### config.mk
export PLATFORM = ihp-sg13g2
export DESIGN_NAME = load_store_unit
export DESIGN_NICKNAME = d
export VERILOG_FILES = /design/src/rtl/riscv_mem_pkg.sv /design/src/rtl/lsu_align_check.sv /design/src/rtl/load_store_unit.sv
export SDC_FILE = /design/constraint.sdc
export NUM_CORES = 1
export LEC_CHECK = 0
export BUFFER_PORTS_ARGS = -buffer_cell sg13g2_buf_2
export CAP_MARGIN = 10
export CORE_MARGIN = 35
export CORE_UTILIZATION = 45
export DETAILED_ROUTE_END_ITERATION = 8
export HOLD_SLACK_MARGIN = 0.08
export PLACE_DENSITY_LB_ADDON = 0.3
export RECOVER_POWER = 100
export SLEW_MARGIN = 20
export SYNTH_ARGS = -nofsm -noshare
export SYNTH_HDL_FRONTEND = slang
export SYNTH_SLANG_ARGS = --single-unit
### constraint.sdc
create_clock -name clk -period 1.5 [get_ports clk]
set_input_delay 0.225 -clock clk [delete_from_list [all_inputs] [get_ports clk]]
set_output_delay 0.225 -clock clk [all_outputs]
set_load 0.02 [all_outputs]
### src/rtl/riscv_mem_pkg.sv
// Shared encodings for the CPU data-memory path: RV32I load/store funct3
// values, load-store unit state encoding, watchdog default and the
// load-data extension helper.
package riscv_mem_pkg;

    localparam int unsigned TIMEOUT_DEFAULT = 16;

    // Load funct3 encodings (stores reuse 000/001/010)
    localparam logic [2:0] F3_B  = 3'b000;
    localparam logic [2:0] F3_H  = 3'b001;
    localparam logic [2:0] F3_W  = 3'b010;
    localparam logic [2:0] F3_BU = 3'b100;
    localparam logic [2:0] F3_HU = 3'b101;

    typedef enum logic [1:0] {
        ST_IDLE  = 2'd0,
        ST_ISSUE = 2'd1,
        ST_WAIT  = 2'd2,
        ST_RESP  = 2'd3
    } lsu_state_t;

    // Sign/zero extension of lane-0 aligned load data
    function automatic logic [31:0] extend_load(input logic [2:0] f3, input logic [31:0] d);
        case (f3)
            F3_B:    return {{24{d[7]}}, d[7:0]};
            F3_BU:   return {24'd0, d[7:0]};
            F3_H:    return {{16{d[15]}}, d[15:0]};
            F3_HU:   return {16'd0, d[15:0]};
            default: return d;
        endcase
    endfunction

endpackage

### src/rtl/lsu_align_check.sv
// Combinational legality check for one memory op.
// Ports: is_load, funct3, addr_lo (byte address [1:0]) in;
//        illegal (unsupported funct3), misaligned (bad alignment) out.
// illegal takes priority: misaligned is never raised together with illegal.
module lsu_align_check
    import riscv_mem_pkg::*;
(
    input  logic       is_load,
    input  logic [2:0] funct3,
    input  logic [1:0] addr_lo,
    output logic       illegal,
    output logic       misaligned
);

    always_comb begin
        illegal    = 1'b0;
        misaligned = 1'b0;
        case (funct3)
            F3_B:    misaligned = 1'b0;
            F3_H:    misaligned = addr_lo[0];
            F3_W:    misaligned = |addr_lo;
            F3_BU:   illegal    = ~is_load;
            F3_HU: begin
                illegal    = ~is_load;
                misaligned = addr_lo[0];
            end
            default: illegal    = 1'b1;
        endcase
        if (illegal) begin
            misaligned = 1'b0;
        end
    end

endmodule

### src/rtl/load_store_unit.sv
// Initiator side of the CPU data-memory port. Accepts one load/store from
// the MEM stage, checks legality, issues it to data_memory, waits out
// mem_busy (with a watchdog) and returns extended load data.
// Ports: clk, reset (sync, active-high), flush;
//        req_* request from MEM stage;
//        stall, resp_valid/resp_data/resp_rd, misaligned, illegal, bus_err to pipeline;
//        mem_read_en/mem_write_en/mem_addr/mem_wdata/mem_load_type/mem_store_type
//        to data_memory, mem_rdata/mem_busy from data_memory.
module load_store_unit
    import riscv_mem_pkg::*;
#(
    parameter int unsigned TIMEOUT_CYCLES = TIMEOUT_DEFAULT,
    parameter int unsigned ADDR_W         = 32
) (
    input  logic              clk,
    input  logic              reset,
    input  logic              flush,
    input  logic              req_valid,
    input  logic              req_is_load,
    input  logic [2:0]        req_funct3,
    input  logic [31:0]       req_addr,
    input  logic [31:0]       req_wdata,
    input  logic [4:0]        req_rd,
    output logic              stall,
    output logic              resp_valid,
    output logic [31:0]       resp_data,
    output logic [4:0]        resp_rd,
    output logic              misaligned,
    output logic              illegal,
    output logic              bus_err,
    output logic              mem_read_en,
    output logic              mem_write_en,
    output logic [ADDR_W-1:0] mem_addr,
    output logic [31:0]       mem_wdata,
    output logic [2:0]        mem_load_type,
    output logic [2:0]        mem_store_type,
    input  logic [31:0]       mem_rdata,
    input  logic              mem_busy
);

    localparam int unsigned CNT_W = (TIMEOUT_CYCLES > 2) ? $clog2(TIMEOUT_CYCLES) : 1;

    lsu_state_t       state;
    logic [CNT_W-1:0] wait_cnt;
    logic             is_load_q;
    logic [4:0]       rd_q;
    logic [31:0]      data_q;
    logic [4:0]       resp_rd_q;
    logic             chk_illegal;
    logic             chk_misaligned;
    logic             wait_done;
    logic             wait_expired;

    lsu_align_check u_align (
        .is_load    (req_is_load),
        .funct3     (req_funct3),
        .addr_lo    (req_addr[1:0]),
        .illegal    (chk_illegal),
        .misaligned (chk_misaligned)
    );

    // WAIT exit conditions; a completed access wins over the watchdog
    assign wait_done    = (state == ST_WAIT) && (wait_cnt != '0) && !mem_busy;
    assign wait_expired = (state == ST_WAIT) && !wait_done &&
                          (wait_cnt == CNT_W'(TIMEOUT_CYCLES - 1));

    // State-decoded outputs; flush can still kill the enable/response in its own cycle
    assign stall        = (state != ST_IDLE);
    assign mem_read_en  = (state == ST_ISSUE) && is_load_q && !flush;
    assign mem_write_en = (state == ST_ISSUE) && !is_load_q && !flush;
    assign bus_err      = wait_expired && !flush;
    assign resp_valid   = (state == ST_RESP) && !flush;
    assign resp_data    = resp_valid ? data_q : 32'd0;
    assign resp_rd      = resp_valid ? resp_rd_q : 5'd0;

    // FSM, request latch, watchdog counter and response capture
    always_ff @(posedge clk) begin
        if (reset) begin
            state          <= ST_IDLE;
            wait_cnt       <= '0;
            is_load_q      <= 1'b0;
            rd_q           <= '0;
            data_q         <= '0;
            resp_rd_q      <= '0;
            illegal        <= 1'b0;
            misaligned     <= 1'b0;
            mem_addr       <= '0;
            mem_wdata      <= '0;
            mem_load_type  <= '0;
            mem_store_type <= '0;
        end else begin
            illegal    <= 1'b0;
            misaligned <= 1'b0;
            case (state)
                ST_IDLE: begin
                    if (req_valid && !flush) begin
                        if (chk_illegal) begin
                            illegal <= 1'b1;
                        end else if (chk_misaligned) begin
                            misaligned <= 1'b1;
                        end else begin
                            mem_addr       <= ADDR_W'(req_addr);
                            mem_wdata      <= req_wdata;
                            mem_load_type  <= req_funct3;
                            mem_store_type <= req_funct3;
                            is_load_q      <= req_is_load;
                            rd_q           <= req_rd;
                            state          <= ST_ISSUE;
                        end
                    end
                end
                ST_ISSUE: begin
                    wait_cnt <= '0;
                    state    <= flush ? ST_IDLE : ST_WAIT;
                end
                ST_WAIT: begin
                    if (flush || wait_expired) begin
                        state <= ST_IDLE;
                    end else if (wait_done) begin
                        data_q    <= is_load_q ? extend_load(mem_load_type, mem_rdata) : 32'd0;
                        resp_rd_q <= is_load_q ? rd_q : 5'd0;
                        state     <= ST_RESP;
                    end else begin
                        wait_cnt <= wait_cnt + CNT_W'(1);
                    end
                end
                ST_RESP: begin
                    state <= ST_IDLE;
                end
                default: begin
                    state <= ST_IDLE;
                end
            endcase
        end
    end

endmodule
Yosys cells after proc, flatten, opt, wreduce, memory -nomap -nowiden

Cells that the tools add are included.

Add/subtract/negate cells: 1
Multipliers: 0
Div/mod/pow operators: 0
$lt $le $gt $ge: 0
Equal/unequal tests: 17
Shifts and indexed selects: 0
Muxes and demuxes: 20
Bitwise gates (word level): 6
Reduce and logical (&&, ||, !) cells: 32

Operators by type and width:

| cell                                                | count |
|---|---|
| case mux 32 bit (4 select lines)                    | 1 |
| two-way mux 32 bit                                  | 2 |
| equality test 3 bit, second input constant          | 4 |
| two-way mux 2 bit                                   | 6 |
| logical AND 1 bit                                   | 11 |
| two-way mux 5 bit                                   | 2 |
| != test 2 bit, second input constant                | 5 |
| two-way mux 4 bit                                   | 2 |
| case mux 2 bit (4 select lines)                     | 1 |
| case mux 4 bit (2 select lines)                     | 1 |
| AND reduction 4 bit                                 | 2 |
| equality test 3 x 1 -> 1 bit, second input constant | 2 |
| logical NOT 3 bit                                   | 2 |
| inverter 1 bit                                      | 6 |
| AND reduction 3 bit                                 | 2 |
| OR reduction 2 bit                                  | 3 |
| OR reduction 3 bit                                  | 2 |
| adder 4 x 1 -> 4 bit, second input constant         | 1 |
| equality test 2 bit, second input constant          | 2 |
| equality test 4 bit, second input constant          | 1 |
| logical NOT 1 bit                                   | 4 |
| case mux 1 bit (2 select lines)                     | 2 |
| nonzero test 2 bit                                  | 2 |
| nonzero test 4 bit                                  | 1 |
| 7 further kinds                                     | 9 |

Flip-flop bits (word level): 118
Bits in latches: 0
Memory bits (writable): 0
Bits in read-only memories: 0
Memories: 0

Depth between registers and ports, before layout

Gate-level depths: netlist (run 1).

Depth in word-level cells: 9
Mapped depth: 7
Depth with buffers taken out: 4

Hierarchy

A second synthesis (run 1) with hierarchy kept.

Cells, all modules: 620
Area, all modules: 10,227.7 um2

By module, submodules not included:

| module          | instances | cells an instance | area each (um2) | sequential area each (um2) |
|---|---|---|---|---|
| load_store_unit | 1         | 609               | 10,138.8        | 5,780.7 |
| lsu_align_check | 1         | 11                | 88.9            | 0.0 |

Least setup slack after synthesis (run 1)

No wires, ideal clock.

Path type: input to output
From: in flush
To: out resp_data[10]
Arrival time: 915 ps
Required time: 1,275 ps
Slack: 360 ps
Stages on the path: 6
Buffers on the path: 3
Path through: buf_2 -> nand2b_1 -> nor2_1 -> buf_2 -> buf_1 -> and2_1

Cells in the longest elaborated chain, start to end: 3

RTL lines:

| what               | RTL line              | source |
|---|---|---|
| from (decl)        | load_store_unit.sv:17 | `input logic flush,` |
| logical NOT 1 bit  | load_store_unit.sv:72 | `assign resp_valid = (state == ST_RESP) && !flush;` |
| logical AND 1 bit  | load_store_unit.sv:72 |  |
| two-way mux 32 bit | load_store_unit.sv:73 | `assign resp_data = resp_valid ? data_q : 32'd0;` |
| to (decl)          | load_store_unit.sv:26 | `output logic [31:0] resp_data,` |

No other way between the ends.

Worst setup path after layout (run 1)

From: in req_funct3[1]
To: reg mem_wdata[31]

Cells in the longest elaborated chain, start to end: 6
Elaborated cells on any way between the ends: 14
Classes of those cells: 4 x eq/ne; 3 x mux; 2 x bitwise; 5 x reduce/logical

RTL lines:

| what                                                                      | RTL line               | source |
|---|---|---|
| from (decl)                                                               | load_store_unit.sv:20  | `input logic [2:0] req_funct3,` |
| equality test 3 x 1 -> 1 bit (tied with other cells)                      | lsu_align_check.sv:18  | `case (funct3)` |
| OR reduction 3 bit (no source line) or OR reduction 2 bit (tied branches) | --                     |  |
| case mux 1 bit (2 select lines)                                           | lsu_align_check.sv:18  |  |
| two-way mux 1 bit                                                         | lsu_align_check.sv:29  | `if (illegal) begin` |
| inverter 1 bit (no source line)                                           | --                     |  |
| AND reduction 4 bit (no source line) (*)                                  | --                     |  |
| to (signal assigned)                                                      | load_store_unit.sv:103 | `mem_wdata <= req_wdata;` |
| to (decl)                                                                 | load_store_unit.sv:34  | `output logic [31:0] mem_wdata,` |

Mark *: on every way between the ends. The rest lies on a longest branch, timed or not.
A chain may end at the register's enable or synchronous reset.

==> run_results.csv, run 1 <==
group,metric,value,unit
route,dr.pass1.iters,4,
floorplanning,initial_utilization,46.5,%
route,wl_per_cell,27.2,µm
grt,grt_max_degree,17,
hold_path,hp-class,"primary input to flip-flop",
sta,rsz0062_at_grt,"true",
sta,tightestPinTransition,0.295,ns
floorplanning,die_h,226,µm
power,p_seq_share,47.3,%
critical_path,rrSetupSlack,0.08,ns
floorplanning,tap_cells,0,
critical_path,end_kind,"flip-flop",
power,internal_power,7.75,mW
route,finalWirelength,28.1,mm
critical_path,crit_buf_inv,5,
route,drc,0,
critical_path,path_delay_family,"buffers and inverters",
flow_run,maxCapViolCount,0,
layout,fin_util,66.8,%
power,netSwitchingFraction,15.8,%
critical_path,crit_fanout,8,
route,ant_nets,0,
critical_path,startpoint_type,"primary input",
layout,final_cells,1035,
layout,final_cell_mix,"nor2b_1, buf_2, buf_1",
cts,cts_tree,"built",
logic_synthesis,synth_seq_area_share,52.7,%
cts,clock_latency,0.36,ns
critical_path,cpPeakStageDelay,0.37,ns
critical_path,required,1.74,ns
run_status,failed_checks,"fanout limit",
sta,fmaxAchievable,694,MHz
grt,grt-ovfl-total,0,
grt,grt_pass1_wl,40.8,mm
critical_path,worst-setup-path-type,"primary input to flip-flop",
layout,fillers,1152,
grt,antenna_found_initial,0,
run_status,status,"finished with violations",
logic_synthesis,avgSynthCellArea,18.0,µm²
layout,antennaDiodeCount,0,
placement,dpl.cell_count,963,
sta,period_share,96.1,%
sta,fin_skew,0.00297,ns
placement,numPortBuffers,223,
critical_path,worst-r2r-cell-count,6,
cts,clock-sinks,118,
layout,nets,1137,
sta,hold_violations,0,
placement,gp_congestion,0.588,
cts,path_clk_slew,0.02,ns
floorplanning,ioPinCount,224,
cts,cts_root_buffer,"buf_8",
route,vias,5090,
floorplanning,core,23600,µm²
placement,hpwl,23.4,mm
power,peakVddDrop,4950,µV
logic_synthesis,synth_flop_cell,"dfrbpq_1",
sta,finalSetupViolCount,0,
logic_synthesis,synth_seq_cells,118,
floorplanning,std_cell_rows,40,
hold_path,min_from,"req_addr[0]",
sta,max_slew_margin,88.2,%
logic_synthesis,synthCells,610,
layout,seqCellArea,5780,µm²
sta,fin_crit,1.44,ns
critical_path,regToRegEndpoint,"mem_wdata[31]",
hold_path,whs_path_depth,3,
logic_synthesis,netlist_area,11000,µm²
hold_path,hold_path_end,"misaligned",
sta,drv_fanout,1,
layout,final_common_cell,"nor2b_1",
critical_path,path_cells,"dlygate4sd3_1, buf_2, a21oi_1, or2_1, and4_1, buf_1, buf_8, buf_4, mux2_1",
cts,cts_inserted_buffers,49,
route,drt_iter0_drc,159,
power,p_sw,1.45,mW
cts,htreeDepth,5,
critical_path,r2r-start,"state[1]",
layout,multi_input_area,4650,µm²
route,avgViaCountPerCell,4.92,
sta,tns,0,ns
power,p_leak,611,nW
floorplanning,fp.dieW,226,µm
critical_path,slowest_stage,"dlygate4sd3_1",
power,clockPowerShare,47.6,%
sta,hold-worst-slack,0.101,ns
grt,track_usage,7.14,%
logic_synthesis,synthDistinctLibCells,29,
power,power_density,584,nW/µm²
grt,grt_pass1_vias,5535,
sta,finalMaxSlewViolations,0,
cts,clock_path_buffers,3,
layout,synthToLayoutAreaGrowth,43.7,%
power,power_frac_comb,5.1,%
critical_path,worstPathArrival,1.68,ns
logic_synthesis,yosysWarnings,1,
floorplanning,dieArea,51100,µm²
layout,drive_gt1_share,21.4,%
==> registers in the layout, summed over array words and instances (netlist names) <==
signal,flops
mem_store_type,3
is_load_q,1
mem_addr,32
mem_wdata,32
state,2
misaligned,1
illegal,1
wait_cnt,4
rd_q,5
data_q,32
resp_rd_q,5
==> kinds of logic (layout without fill, tap and decap cells) <==
kind of cell           after synthesis  in the layout  share of synthesized area, %
buffers and inverters               64            372                          4.72
other                                1            118                        0.0662
AO/OA/AOI/OAI                       82             82                          7.63
AND/OR/NAND/NOR                    269            269                          22.3
flip-flops                         118            118                          52.7
multiplexers                        76             76                          12.6
==> area by class of cell <==
cell class / instances / area share, %
Multi-Input combinational cell: 427 / 29.5
Clock inverter: 10 / 0.345
Timing Repair Buffer: 305 / 18.2
Tie cell: 118 / 5.43
Clock buffer: 49 / 9.54
Sequential cell: 118 / 36.7
Inverter: 8 / 0.288
==> per-layer routing <==
layer | vias to the layer above | global-route usage, % | wire [µm]
Metal1 | 2847 | - | -
Metal2 | 2211 | 16.1 | 14100
Metal3 | 32 | 12.8 | 13800
Metal4 | 0 | 0 | 199
Metal5 | - | 0 | 0
==> cells in the mapped netlist, types with 2 or more instances <==
cell | instances | area share (%)
nor2b_1 | 146 | 12
dfrbpq_1 | 118 | 53
mux2_1 | 76 | 13
a21oi_1 | 44 | 3.6
and2_1 | 39 | 3.2
buf_1 | 34 | 2.3
nand2_1 | 31 | 2.1
a21o_1 | 24 | 2.8
buf_2 | 17 | 1.4
nand3_1 | 15 | 1.2
o21ai_1 | 13 | 1.1
nor3_1 | 10 | 0.83
inv_1 | 8 | 0.40
nor2_1 | 7 | 0.46
buf_4 | 5 | 0.66
nand4_1 | 5 | 0.50
nand2b_1 | 3 | 0.25
nand3b_1 | 2 | 0.23
nor4_2 | 2 | 0.40
or4_1 | 2 | 0.26
==> metrics by stage <==
stage               total power [mW]  area, µm²  setup slack, ns
CTS                             9.26      15800         0.000843
global placement                4.84      14000            0.165
detailed placement              4.85      14000            0.146
floorplan                       4.65      11800            0.360
global route                    9.45      15800          -0.0166
finish                          9.20      15800           0.0588
==> power by group through the flow <==
stage	registers [mW]	clock network, mW	logic (mW)
3_3_place_gp	4.38	0	0.457
3_5_place_dp	4.39	0	0.460
4_1_cts	4.35	4.43	0.479
2_1_floorplan	4.40	0	0.242
5_1_grt	4.36	4.58	0.510
6_report	4.35	4.38	0.466
==> worst register-to-register path, stage by stage (launching register included) <==
cell      delay, ns
dfrbpq_2       0.22
nor2_1         0.20
and4_1         0.22
buf_1          0.21
buf_8          0.14
buf_4          0.12
mux2_1         0.17
==> timing repair <==
| action | CTS | global route |
|---|---|---|
| setup buffers | 0 | 3 |
| endpoints found under the hold margin | 10 | 0 |
| gates resized for setup | 2 | 19 |
| gates cloned | 0 | 0 |
| hold buffers | 10 | 0 |
| pin swaps | 0 | 9 |
| setup endpoints to repair | 24 | 25 |
==> worst max-delay path by stage <==
stage               slack [ns]          start  depth (start not counted)            end
global placement          0.17  req_funct3[0]                          7  mem_wdata[23]
finish                    0.06  req_funct3[1]                          9  mem_wdata[31]
CTS                     0.0008       state[0]                          7  resp_data[18]
detailed placement        0.15  req_funct3[0]                          7   mem_addr[22]
global route             -0.02       state[0]                          7   resp_data[8]
floorplan                 0.36          flush                          6  resp_data[10]
Power figures use the tool's default switching activity.
==> run 2: changes to the inputs <==
==> constraint.sdc (replaced) <==
create_clock -name clk -period 1.5 [get_ports clk]
set_input_delay 0.15 -clock clk [delete_from_list [all_inputs] [get_ports clk]]
set_output_delay 0.15 -clock clk [all_outputs]
set_load 0.02 [all_outputs]
==> run 2 against run 1 <==
  * The flow still finishes with violations (fanout limit)
  * Clock skew grew 0.00052 ns
  * Sequential share of layout area decreased by 3.2 points
  * Routed wire length is 14% higher
  * Critical path type unchanged
  * Largest cell class unchanged
  * Largest power group unchanged
  * Highest routed layer unchanged
==> run_results.csv, run 2 (synthesis results as in run 1) <==
group,metric,value,unit
cts,clock_latency,0.36,ns
critical_path,path_cells,"dlygate4sd3_1, buf_2, nor3_1, or2_1, and4_1, buf_4, buf_1, mux2_1",
sta,drv_fanout,1,
floorplanning,fp.dieW,226,µm
cts,path_clk_slew,0.02,ns
cts,htreeDepth,5,
critical_path,crit_buf_inv,4,
grt,grt_pass1_wl,46.4,mm
grt,track_usage,8.10,%
critical_path,cpPeakStageDelay,0.38,ns
layout,final_common_cell,"buf_2",
grt,grt_pass1_vias,6179,
critical_path,worst-r2r-cell-count,5,
critical_path,crit_start,"req_addr[0]",
layout,fillers,1021,
sta,rsz0062_at_grt,"true",
placement,numPortBuffers,223,
cts,clock_path_buffers,3,
route,ant_nets,0,
layout,final_cell_mix,"buf_2, nor2b_1, buf_1",
sta,max_slew_margin,86.6,%
route,avgViaCountPerCell,5.09,
critical_path,worstSetupPathDepth,8,
power,p_leak,549,nW
layout,fin_area,17300,µm²
hold_path,whs_path_depth,4,
floorplanning,initial_utilization,46.5,%
route,drc,0,
critical_path,rrSetupSlack,0.16,ns
layout,synthToLayoutAreaGrowth,57.4,%
critical_path,slowest_stage,"dlygate4sd3_1",
critical_path,critPathCapture,"mem_addr[7]",
cts,cts_inserted_buffers,49,
sta,finalSetupViolCount,0,
floorplanning,ioPinCount,224,
floorplanning,std_cell_rows,40,
critical_path,crit_fanout,8,
cts,cts_tree,"built",
sta,period_share,94.3,%
floorplanning,dieArea,51100,µm²
layout,largestRegisters,"data_q x32, mem_addr x32, mem_wdata x32",
placement,gp_congestion,0.592,
layout,nets,1239,
layout,drive_gt1_share,20.1,%
cts,cts_root_buffer,"buf_8",
critical_path,regToRegEndpoint,"mem_addr[7]",
route,finalWirelength,32.0,mm
placement,place_area,14000,µm²
sta,hold_violations,0,
run_status,failed_checks,"fanout limit",
route,vias,5793,
sta,tightestPinTransition,0.335,ns
critical_path,end_kind,"flip-flop",
grt,antenna_found_initial,0,
run_status,status,"finished with violations",
critical_path,worst-setup-path-type,"primary input to flip-flop",
route,drt_iter0_drc,325,
sta,tns,0,ns
critical_path,startpoint_type,"primary input",
floorplanning,die_h,226,µm
hold_path,hp-class,"primary input to flip-flop",
sta,fin_crit,1.42,ns
power,power_density,545,nW/µm²
route,wl_per_cell,28.2,µm
grt,grt-ovfl-total,0,
cts,clock-sinks,118,
sta,fin_skew,0.00349,ns
power,peakVddDrop,14700,µV
critical_path,required,1.74,ns
placement,hpwl,23.0,mm
critical_path,path_delay_family,"buffers and inverters",
sta,fmaxAchievable,707,MHz
floorplanning,tap_cells,0,
layout,antennaDiodeCount,0,
critical_path,r2r-start,"state[1]",
grt,grt_max_degree,17,
critical_path,worstPathArrival,1.65,ns
floorplanning,core,23600,µm²
flow_run,maxCapViolCount,0,
route,dr.pass1.iters,5,
sta,finalMaxSlewViolations,0,
-- run 2: changes by cell type in the layout (fill, tap and decap cells not counted), moves of 2 or more --
cell,change
buf_4,+5
nor4_2,+2
buf_2,+17
nor4_1,-2
dlygate4sd3_1,+100
buf_1,-6
buf_8,-14
-- run 2: timing repair --
item                                   4_1_cts  5_1_grt
endpoints found under the hold margin      106        0
pin swaps                                    1        1
cloned                                       0        0
hold buffers                               110        0
setup endpoints to repair                   28       28
setup buffers                                2        0
gates resized for setup                      5        9
-- run 2: worst reg2reg max path, delay by kind of cell (launching register included) --
kind / cells / stage delay, ns
buffers and inverters: 2 / 0.33
DFF: 1 / 0.21
muxes: 1 / 0.19
and+or+nand+nor: 2 / 0.49
-- run 2: layer usage --
layer / wire length (µm) / vias to the layer above / global-route usage (%)
Metal2: 16800 / 2661 / 19.6
Metal1: - / 3039 / -
Metal5: 0 / - / 0
Metal3: 14600 / 93 / 13.3
Metal4: 648 / 0 / 0.0920
-- run 2: power breakdown --
group | switching, mW | internal (mW)
Clock | 1.24 | 3.17
Sequential | 0.0181 | 4.33
Combinational | 0.267 | 0.376
Total | 1.52 | 7.88
-- run 2: worst min-delay path by stage --
stage                        from  slack [ns]            to
floorplan           req_funct3[0]        0.26    misaligned
global placement     resp_rd_q[1]        0.28  resp_rd_q[1]
detailed placement      data_q[1]        0.29     data_q[1]
CTS                   req_is_load        0.09     is_load_q
global route          req_is_load         0.1     is_load_q
finish                req_is_load        0.11     is_load_q
-- run 2: per-stage QoR --
step	util, %	worst slack (ns)	power (mW)	hold slack (ns)	std cells
5_1_grt	73.2	-0.0230	9.69	0.0999	1137
3_5_place_dp	59.2	0.119	4.84	0.286	967
3_3_place_gp	59.2	0.138	4.83	0.281	967
2_1_floorplan	-	0.446	4.65	0.262	727
6_report	73.2	0.0849	9.41	0.108	1137
4_1_cts	73.5	0.000499	9.45	0.0853	1137
-- run 2: layout make-up --
| cell class | count | area [µm²] | area share (%) |
|---|---|---|---|
| Clock buffer | 49 | 1500 | 8.71 |
| Clock inverter | 10 | 54.4 | 0.315 |
| Inverter | 8 | 43.5 | 0.252 |
| Multi-Input combinational cell | 427 | 4660 | 27.0 |
| Sequential cell | 118 | 5780 | 33.5 |
| Tie cell | 118 | 856 | 4.96 |
| Timing Repair Buffer | 407 | 4360 | 25.2 |
==> run 3: changes to the inputs <==
Settings changed: ABC_AREA from default to 0, CORE_UTILIZATION 45 to 52.
==> run 3 against run 2 <==
  * The flow still finishes with violations (fanout limit)
  * Critical endpoint is now misaligned
  * Largest power group unchanged
  * Flip-flop and latch count is the same
  * Die area shrank 9.4%
  * Power grew 0.48%
  * Clock power is essentially flat
  * Routed wire length grew 6.6%
==> run_results.csv, run 3 (synthesis results as in run 1) <==
group,metric,value,unit
cts,htreeDepth,5,
critical_path,required,1.74,ns
critical_path,crit_fanout,4,
floorplanning,std_cell_rows,37,
sta,hold_violations,0,
layout,synthToLayoutAreaGrowth,56.6,%
placement,place_area,13900,µm²
critical_path,crit_start,"req_funct3[1]",
layout,largestRegisters,"data_q x32, mem_addr x32, mem_wdata x32",
power,power_density,550,nW/µm²
placement,gp_congestion,0.612,
layout,drive_gt1_share,18.8,%
critical_path,worst-setup-path-type,"primary input to flip-flop",
placement,numPortBuffers,223,
critical_path,slowest_stage,"dlygate4sd3_1",
route,drt_iter0_drc,521,
floorplanning,fp.dieW,215,µm
cts,clock-sinks,118,
sta,fin_skew,0.00706,ns
hold_path,hp-class,"primary input to flip-flop",
cts,path_clk_slew,0.02,ns
grt,grt_pass1_wl,48.5,mm
run_status,status,"finished with violations",
floorplanning,tap_cells,0,
grt,grt-ovfl-total,0,
cts,clock_path_buffers,3,
route,vias,6160,
layout,fin_util,84.7,%
critical_path,cpPeakStageDelay,0.42,ns
floorplanning,initial_utilization,54.1,%
critical_path,path_common_cell,"dlygate4sd3_1",
sta,finalMaxSlewViolations,0,
critical_path,crit_buf_inv,5,
floorplanning,dieArea,46300,µm²
grt,track_usage,9.54,%
layout,final_common_cell,"buf_2",
power,p_leak,364,nW
layout,nets,1243,
floorplanning,ioPinCount,224,
hold_path,min_from,"req_funct3[2]",
cts,cts_root_buffer,"buf_8",
route,drc,0,
power,power,9.45,mW
sta,drv_fanout,1,
floorplanning,core,20300,µm²
layout,multi_input_area,4630,µm²
route,avgViaCountPerCell,5.40,
critical_path,startpoint_type,"primary input",
critical_path,path_delay_family,"buffers and inverters",
route,ant_nets,0,
route,wl_per_cell,29.9,µm
layout,fin_area,17200,µm²
critical_path,worstPathArrival,1.70,ns
critical_path,r2r-start,"wait_cnt[0]",
sta,fmaxAchievable,685,MHz
sta,finalSetupViolCount,0,
floorplanning,die_h,215,µm
power,peakVddDrop,6910,µV
cts,clock_latency,0.36,ns
run_status,failed_checks,"fanout limit",
route,finalWirelength,34.2,mm
critical_path,end_kind,"flip-flop",
critical_path,path_cells,"dlygate4sd3_1, buf_2, inv_1, nand4_1, dlygate4sd3_1, a21oi_1, dlygate4sd3_1",
placement,hpwl,23.7,mm
sta,tightestPinTransition,0.342,ns
grt,antenna_found_initial,0,
sta,period_share,97.3,%
layout,antennaDiodeCount,0,
grt,grt_max_degree,17,
route,dr.pass1.iters,5,
cts,cts_tree,"built",
cts,cts_inserted_buffers,49,
sta,fin_crit,1.46,ns
layout,seqCellArea,5780,µm²
sta,max_slew_margin,86.4,%
layout,final_cell_mix,"buf_2, nor2b_1, buf_1",
flow_run,maxCapViolCount,0,
grt,grt_pass1_vias,6336,
layout,fillers,679,
run 3: cell count changes in the layout (fill, tap and decap cells not counted), sizes merged:
cell	before	now
buf	346	350
run 3: stage by stage:
step | setup TNS (ns) | instances | setup slack (ns) | hold slack (ns)
2_1_floorplan | 0 | 727 | 0.446 | 0.262
3_5_place_dp | 0 | 969 | 0.144 | 0.287
3_3_place_gp | 0 | 967 | 0.215 | 0.283
4_1_cts | 0 | 1140 | 0.00501 | 0.0804
6_report | 0 | 1141 | 0.0403 | 0.100
5_1_grt | -0.0493 | 1141 | -0.0139 | 0.0876
run 3: worst paths after layout:
check                                         end  slack [ns]  cells past startpoint
worst max-delay path                   misaligned        0.04                      7
worst min-delay path            mem_store_type[2]        0.10                      3
worst max register to register         data_q[23]        0.12                      5
worst min register to register       resp_rd_q[1]        0.30                      2
run 3: area by class of cell:
| class | instances | share of cell area (%) |
|---|---|---|
| Tie cell | 118 | 4.99 |
| Clock inverter | 10 | 0.317 |
| Multi-Input combinational cell | 427 | 27.0 |
| Sequential cell | 118 | 33.7 |
| Clock buffer | 49 | 8.76 |
| Inverter | 8 | 0.254 |
| Timing Repair Buffer | 411 | 25.0 |
run 3: repair_timing:
action	4_1_cts	5_1_grt
setup endpoints to repair	37	32
setup buffers	2	1
hold endpoints to repair	106	0
pin swaps	1	1
hold buffers	110	0
gates resized for setup	1	5
run 3: power breakdown:
group	switching, mW	internal (mW)
combinational	0.279	0.374
clock	1.27	3.17
sequential	0.0209	4.33
total	1.57	7.88
run 3: tightest hold or removal path: cells and delay by family:
| family | cells | cell delay [ns] |
|---|---|---|
| simple gates | 1 | 0.08 |
| buf+inv | 1 | 0.08 |
| mux | 1 | 0.11 |
run 3: per-layer routing:
layer | GRT usage [%] | vias to the layer above | part of all wire [%] | wire length (µm)
Metal1 | - | 3048 | - | -
Metal2 | 24.9 | 2905 | 54 | 18300
Metal3 | 14.3 | 205 | 43 | 14600
Metal4 | 0.123 | 2 | 3.8 | 1300
Metal5 | 0 | - | 0.044 | 15
